**src/rtl/fft_twiddle_mul_stage.sv**
```systemverilog
// fft_twiddle_mul_stage
//   Per-sample complex twiddle multiplier for the folded FFT/CWT datapath.
//   Each accepted sample is multiplied by W[idx], where W comes from external
//   real/imag twiddle ROMs that return data one cycle after tw_addr.
//   One frame is N_POINTS samples, started by a start pulse in IDLE.
//
//   Optional build macro: TWIDDLE_ROUND_EN
//     defined   -> round half up (add 2^(FRAC-1)) before the shift, then saturate
//     undefined -> floor (arithmetic shift), then saturate
//
// Ports:
//   clk, rst_n            clock, synchronous active-low reset
//   start                 frame start pulse (honoured in IDLE only)
//   in_valid/in_ready     input sample stream, data in_re/in_im
//   tw_addr               address to both twiddle ROMs
//   tw_re/tw_im           registered twiddle ROM outputs
//   out_valid/out_ready   result stream, data out_re/out_im, out_last on idx N_POINTS-1
//   busy                  high in RUN and DRAIN
//   done                  one-cycle pulse after the last result is taken
module fft_twiddle_mul_stage #(
    parameter int N_POINTS = 28,
    parameter int ADDR_W   = 5,
    parameter int DATA_W   = 16,
    parameter int FRAC     = 8
) (
    input  logic              clk,
    input  logic              rst_n,
    input  logic              start,
    input  logic              in_valid,
    output logic              in_ready,
    input  logic [DATA_W-1:0] in_re,
    input  logic [DATA_W-1:0] in_im,
    output logic [ADDR_W-1:0] tw_addr,
    input  logic [DATA_W-1:0] tw_re,
    input  logic [DATA_W-1:0] tw_im,
    output logic              out_valid,
    input  logic              out_ready,
    output logic [DATA_W-1:0] out_re,
    output logic [DATA_W-1:0] out_im,
    output logic              out_last,
    output logic              busy,
    output logic              done
);

    localparam int SW = 2 * DATA_W + 1;
    localparam logic [ADDR_W:0] LAST_IDX = (ADDR_W + 1)'(N_POINTS - 1);
    localparam logic signed [SW-1:0] SAT_MAX = SW'({1'b0, {(DATA_W - 1){1'b1}}});
    localparam logic signed [SW-1:0] SAT_MIN = ~SAT_MAX;
`ifdef TWIDDLE_ROUND_EN
    localparam logic signed [SW-1:0] RND = SW'(1) <<< (FRAC - 1);
`endif

    typedef enum logic [1:0] {IDLE, RUN, DRAIN} state_t;

    state_t state;
    // one spare bit so idx can never alias for any N_POINTS <= 2^ADDR_W
    logic [ADDR_W:0] idx;

    logic signed [DATA_W-1:0] hold_re_p0, hold_im_p0;
    logic                     hold_last_p0;
    logic                     vld_p0;      // hold register occupied
    logic                     tw_pend_p0;  // ROM is fetching this sample's twiddle
    logic                     vld_p1;      // tw_re/tw_im now valid for the held sample

    logic signed [DATA_W-1:0] w_re, w_im;
    logic signed [2*DATA_W-1:0] p_rr, p_ii, p_ri, p_ir;
    logic signed [SW-1:0] sum_re, sum_im;
    logic in_fire, out_fire, load_out;

    function automatic logic signed [DATA_W-1:0] scale_sat(input logic signed [SW-1:0] s);
        logic signed [SW-1:0] r;
`ifdef TWIDDLE_ROUND_EN
        r = (s + RND) >>> FRAC;
`else
        r = s >>> FRAC;
`endif
        if (r > SAT_MAX)
            scale_sat = SAT_MAX[DATA_W-1:0];
        else if (r < SAT_MIN)
            scale_sat = SAT_MIN[DATA_W-1:0];
        else
            scale_sat = r[DATA_W-1:0];
    endfunction

    assign in_ready = (state == RUN) && !vld_p0;
    assign in_fire  = in_valid && in_ready;
    assign out_fire = out_valid && out_ready;
    // result may load into an empty output or one being drained this edge
    assign load_out = vld_p1 && (!out_valid || out_ready);

    assign w_re   = tw_re;
    assign w_im   = tw_im;
    assign p_rr   = hold_re_p0 * w_re;
    assign p_ii   = hold_im_p0 * w_im;
    assign p_ri   = hold_re_p0 * w_im;
    assign p_ir   = hold_im_p0 * w_re;
    assign sum_re = SW'(p_rr) - SW'(p_ii);
    assign sum_im = SW'(p_ri) + SW'(p_ir);

    always_ff @(posedge clk) begin
        if (!rst_n) begin
            state        <= IDLE;
            idx          <= '0;
            tw_addr      <= '0;
            hold_re_p0   <= '0;
            hold_im_p0   <= '0;
            hold_last_p0 <= 1'b0;
            vld_p0       <= 1'b0;
            tw_pend_p0   <= 1'b0;
            vld_p1       <= 1'b0;
            out_valid    <= 1'b0;
            out_re       <= '0;
            out_im       <= '0;
            out_last     <= 1'b0;
            busy         <= 1'b0;
            done         <= 1'b0;
        end else begin
            done <= 1'b0;
            case (state)
                IDLE: if (start) begin
                    state <= RUN;
                    busy  <= 1'b1;
                    idx   <= '0;
                end
                RUN: if (in_fire && idx == LAST_IDX) state <= DRAIN;
                DRAIN: if (out_fire && out_last) begin
                    state <= IDLE;
                    busy  <= 1'b0;
                    done  <= 1'b1;
                end
                default: state <= IDLE;
            endcase

            // E0: input handshake, address goes out to the ROMs
            if (in_fire) begin
                hold_re_p0   <= in_re;
                hold_im_p0   <= in_im;
                hold_last_p0 <= (idx == LAST_IDX);
                vld_p0       <= 1'b1;
                tw_pend_p0   <= 1'b1;
                tw_addr      <= idx[ADDR_W-1:0];
                idx          <= idx + 1'b1;
            end

            // E1: ROM output reflects tw_addr
            if (tw_pend_p0) begin
                tw_pend_p0 <= 1'b0;
                vld_p1     <= 1'b1;
            end

            // E2: product into the output register, hold register freed
            if (load_out) begin
                out_re    <= scale_sat(sum_re);
                out_im    <= scale_sat(sum_im);
                out_last  <= hold_last_p0;
                out_valid <= 1'b1;
                vld_p0    <= 1'b0;
                vld_p1    <= 1'b0;
            end else if (out_fire) begin
                out_valid <= 1'b0;
            end
        end
    end

endmodule

```
**config.mk**
```make
export PLATFORM = asap7
export DESIGN_NAME = fft_twiddle_mul_stage
export DESIGN_NICKNAME = d
export VERILOG_FILES = /design/src/rtl/fft_twiddle_mul_stage.sv
export SDC_FILE = /design/constraint.sdc
export NUM_CORES = 2
export LEC_CHECK = 0
export ABC_AREA = 1
export BUFFER_PORTS_ARGS = -buffer_cell BUFx2_ASAP7_75t_R
export CORE_MARGIN = 1
export CORE_UTILIZATION = 30
export CORNER = TC
export DETAILED_ROUTE_END_ITERATION = 10
export PLACE_DENSITY = 0.52
export REMOVE_ABC_BUFFERS = 1
export SLEW_MARGIN = 0
export SYNTH_ARGS = -nofsm -noshare
export SYNTH_HDL_FRONTEND = slang
export SYNTH_SLANG_ARGS = --single-unit
```
**constraint.sdc**
```tcl
# times in ps, capacitances in fF
create_clock -name clk -period 1360 [get_ports clk]
set_input_delay 68 -clock clk [delete_from_list [all_inputs] [get_ports clk]]
set_output_delay 68 -clock clk [all_outputs]
set_load 1 [all_outputs]
```
==> Implementation_results.wiki <==
{| class="wikitable"
! Metric !! Value
|-
| Horiz. Die Dim || 47.38 µm
|-
| Final number of hold-violating endpoints || 0
|-
| Slew at the pin closest to its max-slew limit || 275.9 ps
|-
| First-pass iteration count of the detailed router || 4
|-
| Shortest clock period the worst path allows after layout || about 1300 ps
|-
| Last weighted congestion value of the routability-driven placer || 0.6152
|-
| Req. time, crit path || 1400 ps
|-
| Number of flip-flops and latches in the synthesized netlist || 85
|-
| Detail-routed via count per cell || between 6 and 7
|-
| Number of setup buffers added after CTS || 0
|-
| Maximum clock skew at final layout || 5.539 ps
|-
| Area of the core || 0.002043 mm²
|-
| Clock slew seen by the registers of the worst setup and hold paths || ~20 ps
|-
| Worst setup startpoint || hold_re_p0[4]$_SDFFE_PN0P_
|-
| Max capacitance violation total || 0
|-
| Total of warnings raised by yosys || 1
|-
| Share of the clock period used by the worst path after layout || 0.9401
|-
| Layout-stage area growth over the synthesis result || 2.647%
|-
| Antenna diodes || 0
|-
| Die area || 0.002245 mm²
|-
| Global routing usage summed across all routing layers || 0.08904
|-
| Effective utilization at floorplan || 0.3025
|-
| Die Ht || 47.38 µm
|-
| Ys async rst share || 0
|-
| Worst Path Class, Setup || reg -> reg
|-
| Clock tree from TritonCTS || done
|-
| Most area-consuming cells after synthesis || FAx1 35%, INVx1 13%, NOR2x1 12%, XOR2x2 12%, NAND2x1 5.9%
|-
| Area occupied by registers || 24.82 µm²
|-
| Most common library cell in the layout ignoring fill and taps || INVx1
|-
| Sum of net half-perimeters after detailed placement || 14.18 mm
|-
| Worst EP arrival || 1318 ps
|-
| Syn Std Cell Area || 617.9 µm²
|-
| Setup violators final || 0
|-
| Gate Count Post-Synth || 5854
|-
| Longest Clk Path Bufs || 2
|-
| Global-route wire length before repair || 24.43 mm
|-
| TritonCTS buffer count || 9
|-
| Relative slew slack || 0.1378
|-
| Layout fillers || between 10000 and 15000
|-
| Flip-flop cell with the highest count after synthesis || DFFHQNx1
|-
| Post-Route Utilization || 0.3105
|-
| DRC Markers || 0
|-
| Worst path slowest cell || DFFHQNx1
|-
| Nature of the critical path endpoint || flop
|-
| Num Clock Sinks || 85
|-
| Worst Min Path Start || in_im[11]
|-
| Status || complete, no violations
|-
| Final WL || 16.36 mm
|-
| CTS H-tree depth || 3
|-
| Post-cts gate resize count || 0
|-
| Most used cell, CP || FAx1
|-
| Worst stage delay on the critical path || 131 ps
|-
| Mean instance size in the synthesized netlist || roughly 0.11 µm²
|-
| Fraction of layout cells with a size suffix above 1 || 0.1960
|-
| Number of top-level design ports || 111
|-
| Pin count of the biggest net entering global routing || 48
|-
| Highest clock rate || ~780 MHz
|-
| Peak fanout along the critical path || 15
|-
| Count of input and output buffers || 110
|-
| Area of the multi-input gates || 490.9 µm²
|-
| CTS hold repair buffers || 0
|-
| Kind of path behind the tightest hold check || in -> reg
|-
| Wire length per cell after detailed routing || 2.609 µm
|-
| Clock network latency to the later pin of the worst-skew pair || 58 ps
|-
| Vias in the first global route || 40953
|-
| Final slew viol count || 0
|-
| Setup repair after global routing missed its margin || no
|-
| Post-route setup TNS || 0 ps
|-
| Worst hold slack || 32.78 ps
|-
| Type of origin of the critical path || flop
|-
| Sequential-to-total area share from yosys stat || 0.04011
|-
| Share of the synthesized area in the top cell type || 0.3482
|-
| Post-detailed-route count of antenna-violating nets || 0
|-
| Starting DRT DRC Count || around 1000
|-
| Vias after detailed routing || 42097
|-
| Distinct cells, synth || 46
|-
| Root Driver || BUFx16f
|-
| Commonest non-fill, non-tap cells in the layout || 1851 x INVx1, 1054 x FAx1, 838 x NOR2x1, 446 x XOR2x2, 418 x NAND2x1
|-
| Overflow after GRT || 0
|-
| Largest area contributor in the netlist || FAx1
|-
| Worst reg2reg path startpoint || hold_re_p0[4]$_SDFFE_PN0P_
|-
| Total number of nets in the final design || 6971
|-
| Standard-cell rows || around 170
|}
cell type report:
| cell class | count | share of cell area |
|---|---|---|
| sequential | 85 | 0.03912 |
| timing repair buffer | 231 | 0.03034 |
| clock buffer | 14 | 0.006689 |
| tap | 418 | 0.01922 |
| clock inverter | 2 | 0.0002758 |
| inverter | 1877 | 0.1304 |
| multi-input combinational | 3644 | 0.7739 |
path summary, 6_finish.rpt:
path / endpoint / slack [ps] / depth (start not counted)
hold reg to reg: out_last$_SDFFE_PN0P_ / 55 / 1
hold / removal: hold_im_p0[11]$_SDFFE_PN0P_ / 33 / 2
setup / recovery: out_re[1]$_SDFFE_PN0P_ / 81 / 27
setup reg to reg: out_re[1]$_SDFFE_PN0P_ / 81 / 27
metrics by stage:
stage               instance area [µm²]  instances  worst slack (ps)
global placement                  629.9       6255             75.35
floorplan                         598.4       5606             15.12
CTS                               634.3       6271             82.86
finish                            634.3       6271             81.42
global route                      634.3       6271             21.14
detailed placement                629.9       6255             69.62
worst max-delay path, delay by kind of cell (launching register included):
kind                     cells  cell delay, ps
AO/OA/AOI/OAI                7             214
XOR/XNOR                     3             129
adder cells (fa/ha/maj)      7             425
buffers and inverters        6             200
flip-flops                   1             131
AND/OR/NAND/NOR              4             138
logic make-up (layout without fill, tap and decap cells):
kind of cell / Yosys count / count (layout) / share of synthesized area
flip-flops: 85 / 85 / 0.04011
adder cells (fa/ha/maj): 1068 / 1068 / 0.3511
XOR/XNOR: 519 / 519 / 0.1350
AND/OR/NAND/NOR: 1585 / 1585 / 0.2285
AO/OA/AOI/OAI: 472 / 472 / 0.07973
buffers and inverters: 2125 / 2124 / 0.1655
layer usage:
layer / GRT usage / wire length [µm]
M2: 0.2116 / 6098
M3: 0.1843 / 8153
M4: 0.02533 / 1857
M5: 0.01037 / 231
M6: 0 / 17
M7: 0 / 0
flip-flops by register name, indices dropped and copies added, names as in the netlist:
name          cells
hold_im_p0       16
hold_re_p0       16
out_im           16
out_re           16
idx               6
tw_addr           5
state             2
busy              1
done              1
hold_last_p0      1
out_last          1
out_valid         1
tw_pend_p0        1
vld_p0            1
vld_p1            1
cells in the mapped netlist, types with 4 or more instances:
| cell | instances |
|---|---|
| BUFx6f | 9 |
| XNOR2x2 | 60 |
| OR3x1 | 31 |
| MAJx2 | 14 |
| AO32x1 | 28 |
| AO221x1 | 9 |
| AND2x4 | 4 |
| AO22x1 | 5 |
| NAND2x2 | 6 |
| BUFx2 | 224 |
| FAx1 | 1054 |
| AOI21x1 | 84 |
| NOR2x2 | 12 |
| DFFHQNx1 | 85 |
| AND3x1 | 39 |
| XNOR2x1 | 6 |
| AO21x1 | 172 |
| INVx1 | 1852 |
| BUFx3 | 10 |
| AND2x2 | 207 |
| AOI22x1 | 5 |
| NOR2x1 | 838 |
| OR2x2 | 10 |
| INVx2 | 17 |
| XOR2x1 | 7 |
| NAND2x1 | 418 |
| XOR2x2 | 446 |
| OA211x2 | 7 |
| NAND3x1 | 13 |
| OAI21x1 | 54 |
| OA21x2 | 103 |
Power is left out: the tool's default activity adds up to more than one toggle a clock period on the data nets, which glitch-free logic cannot reach.
